## src/rtl/hazard_detection_unit.sv

```systemverilog
// ID-stage hazard unit: load-use / branch-operand stalls, taken-branch flush, halt-drain FSM.
// Optional saturating stall counter enabled by defining STALL_COUNTER_EN.
module hazard_detection_unit #(
  parameter int unsigned REG_ADDR_W = 5,
  parameter int unsigned N_DRAIN    = 3,
  parameter int unsigned CNT_W      = 32
) (
  input  logic                  i_clk,
  input  logic                  i_reset,
  input  logic [REG_ADDR_W-1:0] i_rs_ifid,
  input  logic [REG_ADDR_W-1:0] i_rt_ifid,
  input  logic                  i_uses_rs,
  input  logic                  i_uses_rt,
  input  logic                  i_branch_id,
  input  logic                  i_halt_id,
  input  logic [REG_ADDR_W-1:0] i_rd_idex,
  input  logic                  i_reg_write_idex,
  input  logic                  i_mem_read_idex,
  input  logic [REG_ADDR_W-1:0] i_rd_exmem,
  input  logic                  i_mem_read_exmem,
  input  logic                  i_branch_taken,
  output logic                  o_stall_pc,
  output logic                  o_stall_ifid,
  output logic                  o_flush_idex,
  output logic                  o_flush_ifid,
  output logic                  o_halted,
  output logic [CNT_W-1:0]      o_stall_cycles
);

  localparam int unsigned DW = (N_DRAIN > 1) ? $clog2(N_DRAIN) : 1;

  typedef enum logic [1:0] {
    ST_RUN,
    ST_DRAIN,
    ST_HALTED
  } state_t;

  state_t        r_state;
  logic [DW-1:0] r_drain;

  logic w_hit_ex;
  logic w_hit_mem;
  logic w_load_use;
  logic w_br_ex;
  logic w_br_mem;
  logic w_stall;
  logic w_halt_go;

  // Register 0 is hardwired, so it never forms a dependency.
  assign w_hit_ex  = (i_rd_idex != '0) &&
                     (((i_rd_idex == i_rs_ifid) && i_uses_rs) ||
                      ((i_rd_idex == i_rt_ifid) && i_uses_rt));
  assign w_hit_mem = (i_rd_exmem != '0) &&
                     (((i_rd_exmem == i_rs_ifid) && i_uses_rs) ||
                      ((i_rd_exmem == i_rt_ifid) && i_uses_rt));

  assign w_load_use = i_mem_read_idex && i_reg_write_idex && w_hit_ex;
  assign w_br_ex    = i_branch_id && i_reg_write_idex && w_hit_ex;
  assign w_br_mem   = i_branch_id && i_mem_read_exmem && w_hit_mem;
  assign w_stall    = w_load_use | w_br_ex | w_br_mem;

  // A stall invalidates the branch/halt decode; branch outranks a (malformed) halt.
  assign w_halt_go  = !w_stall && !i_branch_taken && i_halt_id;

  always_ff @(posedge i_clk) begin
    if (i_reset) begin
      r_state <= ST_RUN;
      r_drain <= '0;
    end else begin
      case (r_state)
        ST_RUN: begin
          if (w_halt_go) begin
            r_state <= ST_DRAIN;
            r_drain <= DW'(N_DRAIN - 1);
          end
        end
        ST_DRAIN: begin
          if (r_drain == '0) begin
            r_state <= ST_HALTED;
          end else begin
            r_drain <= r_drain - DW'(1);
          end
        end
        ST_HALTED: r_state <= ST_HALTED;
        default: begin
          r_state <= ST_RUN;
          r_drain <= '0;
        end
      endcase
    end
  end

  always_comb begin
    o_stall_pc   = 1'b0;
    o_stall_ifid = 1'b0;
    o_flush_idex = 1'b0;
    o_flush_ifid = 1'b0;
    o_halted     = 1'b0;
    if (!i_reset) begin
      case (r_state)
        ST_RUN: begin
          if (w_stall) begin
            o_stall_pc   = 1'b1;
            o_stall_ifid = 1'b1;
            o_flush_idex = 1'b1;
          end else if (i_branch_taken) begin
            o_flush_ifid = 1'b1;
          end else if (i_halt_id) begin
            o_stall_pc   = 1'b1;
            o_stall_ifid = 1'b1;
          end
        end
        ST_DRAIN: begin
          o_stall_pc   = 1'b1;
          o_stall_ifid = 1'b1;
          o_flush_idex = 1'b1;
        end
        ST_HALTED: begin
          o_stall_pc   = 1'b1;
          o_stall_ifid = 1'b1;
          o_flush_idex = 1'b1;
          o_halted     = 1'b1;
        end
        default: ;
      endcase
    end
  end

`ifdef STALL_COUNTER_EN
  logic [CNT_W-1:0] r_stall_cnt;

  always_ff @(posedge i_clk) begin
    if (i_reset) begin
      r_stall_cnt <= '0;
    end else if ((r_state == ST_RUN) && w_stall && (r_stall_cnt != '1)) begin
      r_stall_cnt <= r_stall_cnt + CNT_W'(1);
    end
  end

  assign o_stall_cycles = i_reset ? '0 : r_stall_cnt;
`else
  assign o_stall_cycles = '0;
`endif

endmodule
```

## config.mk

```make
export PLATFORM = asap7
export DESIGN_NAME = hazard_detection_unit
export DESIGN_NICKNAME = d
export VERILOG_FILES = /design/src/rtl/hazard_detection_unit.sv
export SDC_FILE = /design/constraint.sdc
export NUM_CORES = 1
export LEC_CHECK = 0
export BUFFER_PORTS_ARGS = -buffer_cell BUFx2_ASAP7_75t_R
export CAP_MARGIN = 20
export CORE_ASPECT_RATIO = 1.4
export CORE_MARGIN = 1.5
export CORE_UTILIZATION = 45
export CORNER = WC
export DETAILED_ROUTE_END_ITERATION = 8
export PLACE_DENSITY = 0.9
export SKIP_LAST_GASP = 1
export SYNTH_ARGS = -nofsm -noshare
export SYNTH_HDL_FRONTEND = slang
export SYNTH_SLANG_ARGS = --single-unit
```

## constraint.sdc

```tcl
# times in ps, capacitances in fF
create_clock -name i_clk -period 700 [get_ports i_clk]
set_clock_uncertainty 5 [all_clocks]
set_input_delay 105 -clock i_clk [delete_from_list [all_inputs] [get_ports i_clk]]
set_output_delay 105 -clock i_clk [all_outputs]
set_load 10 [all_outputs]
```

==> Yosys cells after proc, flatten, opt, wreduce, memory -nomap -nowiden <==
Cells that the tools add are included.
{ "word_totals": {"reg_bits": 4, "in_bits": 30, "out_inout_bits": 37} }
{ "classes": {"addsub": 1, "n_eq_ne": 9, "n_mux": 20, "n_bitwise": 3, "reduce_logical": 25} }
{ "op_table": {"columns": ["op", "count"], "rows": [
  ["$eq 5x5->1", 4],
  ["$logic_and 1x1->1", 14],
  ["$mux 1", 12],
  ["$pmux 2 s3", 2],
  ["$reduce_bool 5->1", 2],
  ["$mux 2", 4],
  ["$ne 2x2->1 const B", 3],
  ["$logic_not 2->1", 2],
  ["$pmux 1 s2", 2],
  ["$reduce_and 3->1", 1],
  ["$eq 2x1->1 const B", 1],
  ["$eq 2x2->1 const B", 1],
  ["$logic_not 1->1", 2],
  ["$logic_or 1x1->1", 2],
  ["$or 1x1->1", 2],
  ["$reduce_and 2->1", 1],
  ["$reduce_or 2->1", 1],
  ["$sub 2x1->2 const B", 1],
  ["$not 1->1", 1]
]} }

==> Longest topological paths before layout <==
Gate-level depths: netlist (run 1).
{ "logic_depth": {"word_depth": 12, "depth_mapped": 7, "depth_no_buf": 6} }

==> Least setup slack after synthesis (run 1) <==
OpenSTA, ideal clock, no wires.
{ "synth_path": {"path_type": "input to output", "from": "input i_rs_ifid[1]", "to": "output o_stall_pc", "arrival_time_ps": 468.6, "t_required_ps": 590.0, "slack_ps": 121.4, "path_stages": 7, "n_path_buf": 1, "cell_sequence": "INVx1 OA222x2 AND5x1 OAI21x1 AND3x2 AOI21x1 BUFx2"} }
{ "synth_between": {"elab_chain_cells": 10, "word_cells_on_any_way": 16, "classes_between": "2 x eq/ne; 3 x mux; 2 x bitwise; 9 x reduce/logical"} }
{ "synth_rtl": {"columns": ["element", "line", "source"], "rows": [
  ["start: declaration", "10", "input logic [REG_ADDR_W-1:0] i_rs_ifid,"],
  ["$eq 5x5->1", "51", "(((i_rd_idex == i_rs_ifid) && i_uses_rs) ||"],
  ["$logic_and 1x1->1", "51", null],
  ["$logic_or 1x1->1", "51", null],
  ["$logic_and 1x1->1", "50", "assign w_hit_ex = (i_rd_idex != '0) &&"],
  ["$logic_and 1x1->1 (on tied branches)", "57, 58", null],
  ["$or 1x1->1", "60", "assign w_stall = w_load_use | w_br_ex | w_br_mem;"],
  ["$or 1x1->1 *", "60", null],
  ["$mux 1 *", null, null],
  ["$pmux 1 s2 *", null, null],
  ["$mux 1 *", null, null],
  ["end: declaration", "22", "output logic o_stall_pc,"]
]} }
Every way passes the cells marked *; elsewhere a longest branch is shown, timed or not.

==> Worst setup path after layout (run 1) <==
{ "layout_path": {"from": "input i_rd_idex[1]", "to": "output o_flush_ifid"} }
{ "layout_between": {"elab_chain_cells": 10, "word_cells_on_any_way": 14, "classes_between": "2 x eq/ne; 3 x mux; 2 x bitwise; 7 x reduce/logical"} }
{ "layout_rtl": {"columns": ["element", "line", "source"], "rows": [
  ["start: declaration", "16", "input logic [REG_ADDR_W-1:0] i_rd_idex,"],
  ["$eq 5x5->1 (on tied branches)", "51, 52", null],
  ["$logic_and 1x1->1 (on tied branches)", "51, 52", null],
  ["$logic_or 1x1->1", "51", null],
  ["$logic_and 1x1->1 *", "50", null],
  ["$logic_and 1x1->1 (on tied branches)", "57, 58", null],
  ["$or 1x1->1 * (2 in a row)", "60", null],
  ["$mux 1 *", "102", "if (w_stall) begin"],
  ["$mux 1 *", "100", "case (r_state)"],
  ["$mux 1 *", "99", "if (!i_reset) begin"],
  ["end: declaration", "25", "output logic o_flush_ifid,"]
]} }
Marks and branches as above.

==> impl_metrics.tcl, run 1 <==
set metrics [dict create \
    io_pins 67 \
    grt_pass1_wl_microns 437 \
    avgSynthCellArea_sq_um 0.103 \
    finalSetupViolations 0 \
    core_sq_um 23.6 \
    critPathRequiredTime_ps 590 \
    routed_wl_microns 292 \
    ys_seq_area_share_pct 10.6 \
    start_util_pct 46.8 \
    clk_pin_slew_worst_paths_ps 15 \
    num_rows 21 \
    r2r_start "r_state[1]" \
    antenna_cells 0 \
    drc 0 \
    power.density_mw_per_mm2 2480 \
    slew_headroom_pct 72.5 \
    dieArea_sq_um 63.7 \
    critical_path_class "in2out" \
    grt_pass1_vias 1003 \
    syn_area_sq_um 11.0 \
    worst_ep_arrival_time_ps 440 \
    worst_slew_pin_slew_ps 88.1 \
    end_kind "primary output" \
    fin_crit_ps 550 \
    yosys_register_bits 4 \
    cts_tree "built" \
    yosys.area_share.simple_pct 23.9 \
    min_from "i_reset" \
    final_hold_viol_count 0 \
    setup-tns-final_ps 0 \
    insertion_delay_ps 50 \
    ctsHoldBuffers 0 \
    synth_comb_area_leader "buffers and inverters" \
    cts.sinks 4 \
    min_to "r_drain[0]" \
    vias_per_cell 5.24 \
    crit_path_start_kind "input port" \
    holdPathStages 2 \
    fin_crit_sh_pct 78.5 \
    cts-root-buf "BUFx2" \
    detail-route-antenna-nets 0 \
    nNetsFinal 173 \
    max_freq_mhz 1820 \
    synthXorXnorAreaFrac_pct 20.3 \
    ir_drop_mv 1.07 \
    htreeDepth 1 \
    io_buffer_count 34 \
    grt_usage_pct 5.46 \
    status "completed" \
    cts_resized 0 \
    grt_start_max_net_pins 8 \
    critical_path.max_fanout 5 \
    r2r_cells 4 \
    gp_congestion 0.554 \
    hp-class "in2reg" \
    die_w_microns 7.19 \
    drv_cap 0 \
    drtIter0Drc 19 \
    postSynthCellCount 107 \
    r2r_end "r_drain[0]" \
    vias 959 \
    cts_buffer_depth 2 \
    cts_inserted_buffers 3 \
    grt_setup_unrepaired "false" \
    syn_to_final_growth_pct 25.2 \
    slew_viol_final 0 \
    wl_per_cell_microns 1.60 \
    p_leak_nw 130 \
    drive_gt1_share_pct 43.3 \
    r2r_setup_slack_ps 413 \
    hpwl_microns 276 \
    drt_pass1_iterations 2 \
    ys_warn_count 1 \
    cts_setup_buffers 0 \
    die_y_microns 8.86 \
    synth-compound-area-share_pct 18.1 \
    ys_types 25 \
    grt_overflow 0 \
    fin_hold_ws_ps 76.4 \
    synthAdderAreaFrac_pct 0 \
]
## layout make-up
| type | count | area, sq um |
|---|---|---|
| sequential | 4 | 1.17 |
| multi-input combinational | 58 | 6.88 |
| inverter | 10 | 0.452 |
| timing repair buffer | 34 | 2.48 |
| tie | 32 | 1.40 |
| fill | 135 | 9.75 |
| clock buffer | 3 | 0.219 |
| tap | 42 | 1.22 |
## critical path, cell delays in order
cell and delay [ps]:
BUFx2 32, OR5x1 68, OA211x2 60, OAI21x1 16, AND3x2 57, AND3x1 41
BUFx2 59
## how the worst max path moves through the flow
stage	startpoint	cells after the start	to	slack [ps]
CTS	i_rd_idex[1]	7	o_flush_ifid	152
floorplan	i_rs_ifid[1]	7	o_stall_pc	121
detailed placement	i_rd_idex[1]	7	o_flush_ifid	152
finish	i_rd_idex[1]	7	o_flush_ifid	150
global placement	i_rd_idex[1]	7	o_flush_ifid	154
global route	i_rd_idex[1]	7	o_flush_ifid	143
## Yosys cell counts
cell type	instances	area, sq um
AND5x1	2	0.233
AO21x1	5	0.437
AND2x2	5	0.437
AOI221x1	1	0.204
AND4x1	4	0.408
DFFHQNx1	4	1.17
OA222x2	2	0.350
AO32x1	1	0.117
XNOR2x2	14	2.25
TIELOx1	1	0.0437
NAND2x1	4	0.350
INVx2	1	0.0583
BUFx2	33	2.41
AO22x1	1	0.131
BUFx3	1	0.0875
OR5x1	2	0.233
AOI22x1	2	0.292
AND3x1	6	0.525
OR3x1	2	0.175
INVx1	9	0.394
OAI21x1	2	0.233
OA211x2	1	0.117
NOR2x1	2	0.175
AOI21x1	1	0.117
AND3x2	1	0.102
## layout by cell type, fill, tap and decap left out, types with 2 or more instances in the layout
| master | count |
|---|---|
| BUFx2 | 37 |
| TIELOx1 | 32 |
| XNOR2x2 | 14 |
| INVx1 | 9 |
| AND3x1 | 6 |
| AND2x2 | 5 |
| AO21x1 | 5 |
| NAND2x1 | 4 |
| AND4x1 | 4 |
| DFFHQNx1 | 4 |
| OA222x2 | 2 |
| AOI22x1 | 2 |
| AND5x1 | 2 |
| OR5x1 | 2 |
| OAI21x1 | 2 |
| NOR2x1 | 2 |
| OR3x1 | 2 |
## logic make-up (layout without fill, tap and decap cells)
kind of cell | count (synthesis) | count (layout)
and+or+nand+nor | 28 | 28
xor gates and xnor gates | 14 | 14
buffers and inverters | 44 | 47
DFF | 4 | 4
other | 1 | 32
AOI/OAI and AO/OA | 16 | 16
## sequential cells by signal (all words and copies together) (netlist names)
signal and flops:
r_drain 2, r_state 2
## per-layer routing
| layer | global-route usage (%) | part of all wire [%] | vias up | wire length [microns] |
|---|---|---|---|---|
| M7 | 0 | 0 | - | 0 |
| M5 | 4.13 | 12 | 0 | 36 |
| M1 | - | - | 371 | - |
| M2 | 6.95 | 25 | 446 | 73 |
| M4 | 4.58 | 14 | 47 | 41 |
| M6 | 0 | 0 | 0 | 0 |
| M3 | 11.3 | 48 | 95 | 141 |
## stage by stage
step	setup WS, ps	cells	instance area [sq um]	utilization [%]	total power [W]
global placement	154	180	13.6	57.7	0.0000287
floorplan	121	138	12.4	-	0.0000273
global route	143	183	13.8	58.6	0.0000353
detailed placement	152	180	13.6	57.7	0.0000289
finish	150	183	13.8	58.6	0.0000343
CTS	152	183	13.8	58.6	0.0000342
## power breakdown
part / switching [W] / total, W / internal, W / leakage [nW]
combinational: 0.0000156 / 0.0000226 / 0.00000694 / 116
clock: 0.00000198 / 0.00000533 / 0.00000335 / 2.83
sequential: 0.000000506 / 0.00000637 / 0.00000585 / 10.6
Power figures use the tool's default switching activity.
==> run 2, diff against run 1 <==
--- a/config.mk
+++ b/config.mk
@@ -5,14 +5,15 @@
 export SDC_FILE = /design/constraint.sdc
 export NUM_CORES = 1
 export LEC_CHECK = 0
+export ABC_AREA = 1
 export BUFFER_PORTS_ARGS = -buffer_cell BUFx2_ASAP7_75t_R
 export CAP_MARGIN = 20
 export CORE_ASPECT_RATIO = 1.4
 export CORE_MARGIN = 1.5
-export CORE_UTILIZATION = 45
+export CORE_UTILIZATION = 46
 export CORNER = WC
 export DETAILED_ROUTE_END_ITERATION = 8
-export PLACE_DENSITY = 0.9
+export PLACE_DENSITY = 0.85
 export SKIP_LAST_GASP = 1
 export SYNTH_ARGS = -nofsm -noshare
 export SYNTH_HDL_FRONTEND = slang
==> constraint.sdc (replaced) <==
# times in ps, capacitances in fF
create_clock -name i_clk -period 535 [get_ports i_clk]
set_clock_uncertainty 5 [all_clocks]
set_input_delay 80.25 -clock i_clk [delete_from_list [all_inputs] [get_ports i_clk]]
set_output_delay 80.25 -clock i_clk [all_outputs]
set_load 10 [all_outputs]
==> impl_metrics.tcl, run 2 <==
set metrics [dict create \
    final_core_util_pct 58.1 \
    setup-tns-final_ps 0 \
    avgSynthCellArea_sq_um 0.105 \
    critical_path_class "in2out" \
    worst_slew_pin_slew_ps 82.2 \
    final_common_cell "BUFx2" \
    vias 1057 \
    synth_common_cells "BUFx2 (33), INVx1 (18), XNOR2x2 (14)" \
    die_w_microns 7.83 \
    yosys-top-cells-area "BUFx2 (16%), XNOR2x2 (15%), DFFHQNx1 (7.8%)" \
    top_regs "r_drain (2), r_state (2)" \
    crit_path_start_kind "input port" \
    hp-class "in2reg" \
    grt_usage_pct 4.75 \
    antenna_cells 0 \
    synthFlopType "DFFHQNx1" \
    synth_area_leader_cell "BUFx2" \
    drtIter0Drc 1 \
    hpwl_microns 288 \
    dieArea_sq_um 76.5 \
    cts_setup_buffers 0 \
    vias_per_cell 4.68 \
    setup_ws_ps 52.5 \
    p_leak_nw 168 \
    ctsHoldBuffers 0 \
    fin_crit_ps 482 \
    drt_pass1_iterations 3 \
    detail-route-antenna-nets 0 \
    finalSetupViolations 0 \
    layout_common_cells "BUFx2 (37), TIELOx1 (32), INVx1 (18)" \
    synth-async-reset-ratio_pct 0 \
    start_util_pct 48.3 \
    nNetsFinal 210 \
    ys_seq_area_share_pct 7.76 \
    cts_tree "built" \
    yosys_register_bits 4 \
    worst_ep_arrival_time_ps 397 \
    htreeDepth 1 \
    syn_to_final_growth_pct 20.3 \
    yosysMostFrequentCell "BUFx2" \
    final_hold_viol_count 0 \
    drv_cap 0 \
    dp.cells 223 \
    grt_start_max_net_pins 7 \
    syn_area_sq_um 15.0 \
    grt_overflow 0 \
    cts_buffer_depth 2 \
    slew_viol_final 0 \
    ys_warn_count 1 \
    power.density_mw_per_mm2 2950 \
    drc 0 \
    end_kind "primary output" \
    cts-root-buf "BUFx2" \
    cts.sinks 4 \
    netlist.area_leader.share_pct 16.0 \
    ir_drop_mv 0.973 \
    num_rows 24 \
    fillers 203 \
    routed_wl_microns 290 \
    ys_types 22 \
    dpl_worst_slack_ps 51.0 \
    drive_gt1_share_pct 39.3 \
    cts_inserted_buffers 3 \
    cts_resized 0 \
    seqCellArea_sq_um 1.17 \
    grt_setup_unrepaired "false" \
    critical_path.max_fanout 4 \
    slew_headroom_pct 74.3 \
    insertion_delay_ps 50 \
    io_buffer_count 34 \
    core_sq_um 31.1 \
    final_cells 226 \
    die_y_microns 9.76 \
    multi_input_area_sq_um 10.6 \
    grt_pass1_wl_microns 459 \
    io_pins 67 \
    gp_congestion 0.500 \
    wl_per_cell_microns 1.28 \
    postSynthCellCount 143 \
    clk_pin_slew_worst_paths_ps 14 \
    fin_crit_sh_pct 90.2 \
    critPathRequiredTime_ps 450 \
    grt_pass1_vias 1123 \
    max_freq_mhz 2070 \
    status "completed" \
]
-- run 2: layout make-up --
| type | count | share of cell area, % |
|---|---|---|
| Timing Repair Buffer | 34 | 13.7 |
| Inverter | 18 | 4.35 |
| Tap cell | 48 | 7.74 |
| Sequential cell | 4 | 6.45 |
| Clock buffer | 3 | 1.21 |
| Tie cell | 32 | 7.74 |
| Multi-Input combinational cell | 87 | 58.8 |
-- run 2: per-layer routing --
metal	part of all wire [%]	up-vias	wire length, microns	global-route usage, %
M1	-	438	-	-
M2	24	505	70	6.13
M3	49	77	143	10.0
M4	13	37	38	2.45
M5	13	0	38	4.47
M6	0	0	0	0
M7	0	-	0	0
-- run 2: cell families after synthesis --
logic type / count (synthesis) / synth area share [%]
AOI/OAI and AO/OA: 19 / 13.8
xor gates and xnor gates: 22 / 24.1
and+or+nand+nor: 46 / 32.9
DFF: 4 / 7.76
buffers and inverters: 51 / 21.2
other: 1 / 0.291
-- run 2: per-stage QoR --
stage / area, sq um / total power, W / hold slack, ps
3_3_place_gp: 17.9 / 0.0000464 / 98.5
5_1_grt: 18.1 / 0.0000550 / 53.5
2_1_floorplan: 16.4 / 0.0000433 / 66.6
4_1_cts: 18.1 / 0.0000534 / 52.7
3_5_place_dp: 17.9 / 0.0000465 / 98.3
6_report: 18.1 / 0.0000533 / 52.6
-- run 2: path summary, 6_finish.rpt --
check	start	to	slack [ps]	cells past startpoint
hold / removal	i_reset	r_drain[1]	53	2
setup reg to reg	r_state[0]	r_drain[1]	225	6
setup / recovery	i_rd_idex[3]	o_flush_ifid	53	9
hold reg to reg	r_drain[1]	r_drain[1]	98	3
-- run 2: critical path: stages --
cell and delay, ps:
BUFx2 26, XNOR2x2 60, NAND2x2 22, NOR3x1 25
OAI21x1 30, NAND2x2 23, NOR2x2 26, AND3x2 45
BUFx2 57
-- run 2: where the power goes --
| part | switching, W | leakage [nW] | internal, W |
|---|---|---|---|
| logic | 0.0000264 | 154 | 0.0000115 |
| registers | 0.000000432 | 10.6 | 0.00000786 |
| clock network | 0.00000251 | 2.83 | 0.00000438 |
| total | 0.0000293 | 168 | 0.0000238 |
==> run 3, diff against run 2 <==
--- a/config.mk
+++ b/config.mk
@@ -9,7 +9,7 @@
 export BUFFER_PORTS_ARGS = -buffer_cell BUFx2_ASAP7_75t_R
 export CAP_MARGIN = 20
 export CORE_ASPECT_RATIO = 1.4
-export CORE_MARGIN = 1.5
+export CORE_MARGIN = 0.5
 export CORE_UTILIZATION = 46
 export CORNER = WC
 export DETAILED_ROUTE_END_ITERATION = 8
==> impl_metrics.tcl, run 3 (synthesis results as in run 2) <==
set metrics [dict create \
    status "completed" \
    p_leak_nw 168 \
    layout_common_cells "BUFx2 (37), TIELOx1 (32), INVx1 (18)" \
    m3_usage_pct 17.2 \
    die_w_microns 5.83 \
    p_total_w 0.0000531 \
    grt.busiest_layer "M3" \
    comb_power_share_pct 71.4 \
    num_rows 24 \
    grt_setup_unrepaired "false" \
    cts-root-buf "BUFx2" \
    dr_wl_m4_microns 16 \
    grt_start_max_net_pins 7 \
    ctsHoldBuffers 0 \
    core_sq_um 30.8 \
    p_seq_share_pct 15.6 \
    internal-power_w 0.0000238 \
    cts_buffer_depth 2 \
    path_cells "BUFx2, XNOR2x2, NAND2x2, NOR3x1, OAI21x1, NAND2x2, NOR2x2, AND3x2, BUFx2" \
    cts_setup_buffers 0 \
    drive_gt1_share_pct 39.3 \
    grt_overflow 0 \
    cts_resized 0 \
    top_regs "r_drain (2), r_state (2)" \
    cp_slowest_stage_delay_ps 59 \
    drc 0 \
    grt_pass1_wl_microns 409 \
    critical_path.max_fanout 4 \
    wl_m2_microns 56 \
    grt_usage_pct 7.07 \
    switchingPower_w 0.0000292 \
    global_route.usage.m2_pct 9.75 \
    nNetsFinal 210 \
    vias_per_cell 4.54 \
    drv_cap 0 \
    die_y_microns 7.76 \
    wl_per_cell_microns 1.00 \
    hpwl_microns 229 \
    power.density_mw_per_mm2 2940 \
    hp-class "in2reg" \
    slew_viol_final 0 \
    fin_crit_sh_pct 90.1 \
    max_freq_mhz 2070 \
    worst_slew_pin_slew_ps 81.0 \
    grt_pass1_vias 1169 \
    start_util_pct 48.8 \
    final_common_cell "BUFx2" \
    vias 1027 \
    path_buf_inv 2 \
    routed_wl_microns 227 \
    grt_util_m4_pct 1.49 \
    dieArea_sq_um 45.3 \
    finalSetupViolations 0 \
    critPathRequiredTime_ps 450 \
    drtIter0Drc 6 \
    cts_tree "built" \
    critical_path_class "in2out" \
    io_buffer_count 34 \
    detail-route-antenna-nets 0 \
    ir_drop_mv 0.963 \
    pwr-share-clk_pct 12.9 \
    wl_m3_microns 128 \
    end_kind "primary output" \
    worst_ep_arrival_time_ps 397 \
    crit_path_start_kind "input port" \
    setup-tns-final_ps 0 \
    insertion_delay_ps 49 \
    fin_crit_ps 482 \
    cts.sinks 4 \
    syn_to_final_growth_pct 20.3 \
    slowest_stage "XNOR2x2" \
    htreeDepth 1 \
    netSwitchingFraction_pct 54.9 \
    crit_family "simple AND/OR/NAND/NOR gates" \
    slew_headroom_pct 74.7 \
    io_pins 67 \
    final_hold_viol_count 0 \
    cts_inserted_buffers 3 \
    drt_pass1_iterations 2 \
    gp_congestion 0.492 \
    antenna_cells 0 \
    fillers 181 \
    clk_pin_slew_worst_paths_ps 14 \
]
==> run 3: cell counts in the layout (fill, tap and decap cells not counted) <==
No cell type changed its count.
==> run 3: final timing paths <==
check | from | to | slack, ps | cells past startpoint
setup reg to reg | r_state[0] | r_drain[1] | 228 | 6
setup / recovery | i_rd_exmem[4] | o_flush_ifid | 53 | 9
hold reg to reg | r_drain[1] | r_drain[1] | 99 | 3
hold / removal | i_reset | r_state[0] | 53 | 2
==> run 3: cell type report <==
class	count	area, sq um	share of cell area (%)
Inverter	18	0.787	4.35
Multi-Input combinational cell	87	10.6	58.8
Sequential cell	4	1.17	6.45
Tap cell	48	1.40	7.74
Tie cell	32	1.40	7.74
Timing Repair Buffer	34	2.48	13.7
Clock buffer	3	0.219	1.21
==> run 3: worst reg2reg max path: cells and delay by family, from the launching register on <==
family / cells / stage delay, ps
buffers and inverters: 2 / 62
DFF: 1 / 98
AOI/OAI and AO/OA: 2 / 62
and+or+nand+nor: 2 / 72
==> run 3: per-stage QoR <==
step	instance area (sq um)	hold slack [ps]	std cells	utilization (%)	setup WS, ps
6_report	18.1	52.5	226	58.7	53.0
4_1_cts	18.1	52.5	226	58.7	51.0
3_5_place_dp	17.9	98.9	223	58.0	51.2
5_1_grt	18.1	53.8	226	58.7	39.3
3_3_place_gp	17.9	97.7	223	58.0	52.6
2_1_floorplan	16.4	66.6	174	-	41.2
==> run 3: power groups by stage <==
stage                logic, W  clock network, W  registers [W]
finish              0.0000380        0.00000687     0.00000830
global route        0.0000393        0.00000721     0.00000836
CTS                 0.0000381        0.00000697     0.00000830
detailed placement  0.0000381                 0     0.00000846
global placement    0.0000379                 0     0.00000845
floorplan           0.0000349                 0     0.00000840
==> run 3: routing by layer <==
metal  vias up  part of all wire [%]
M1         436                     -
M7           -                     0
M2         478                    25
M5           2                    11
M3          73                    56
M6           0                     0
M4          38                   7.0
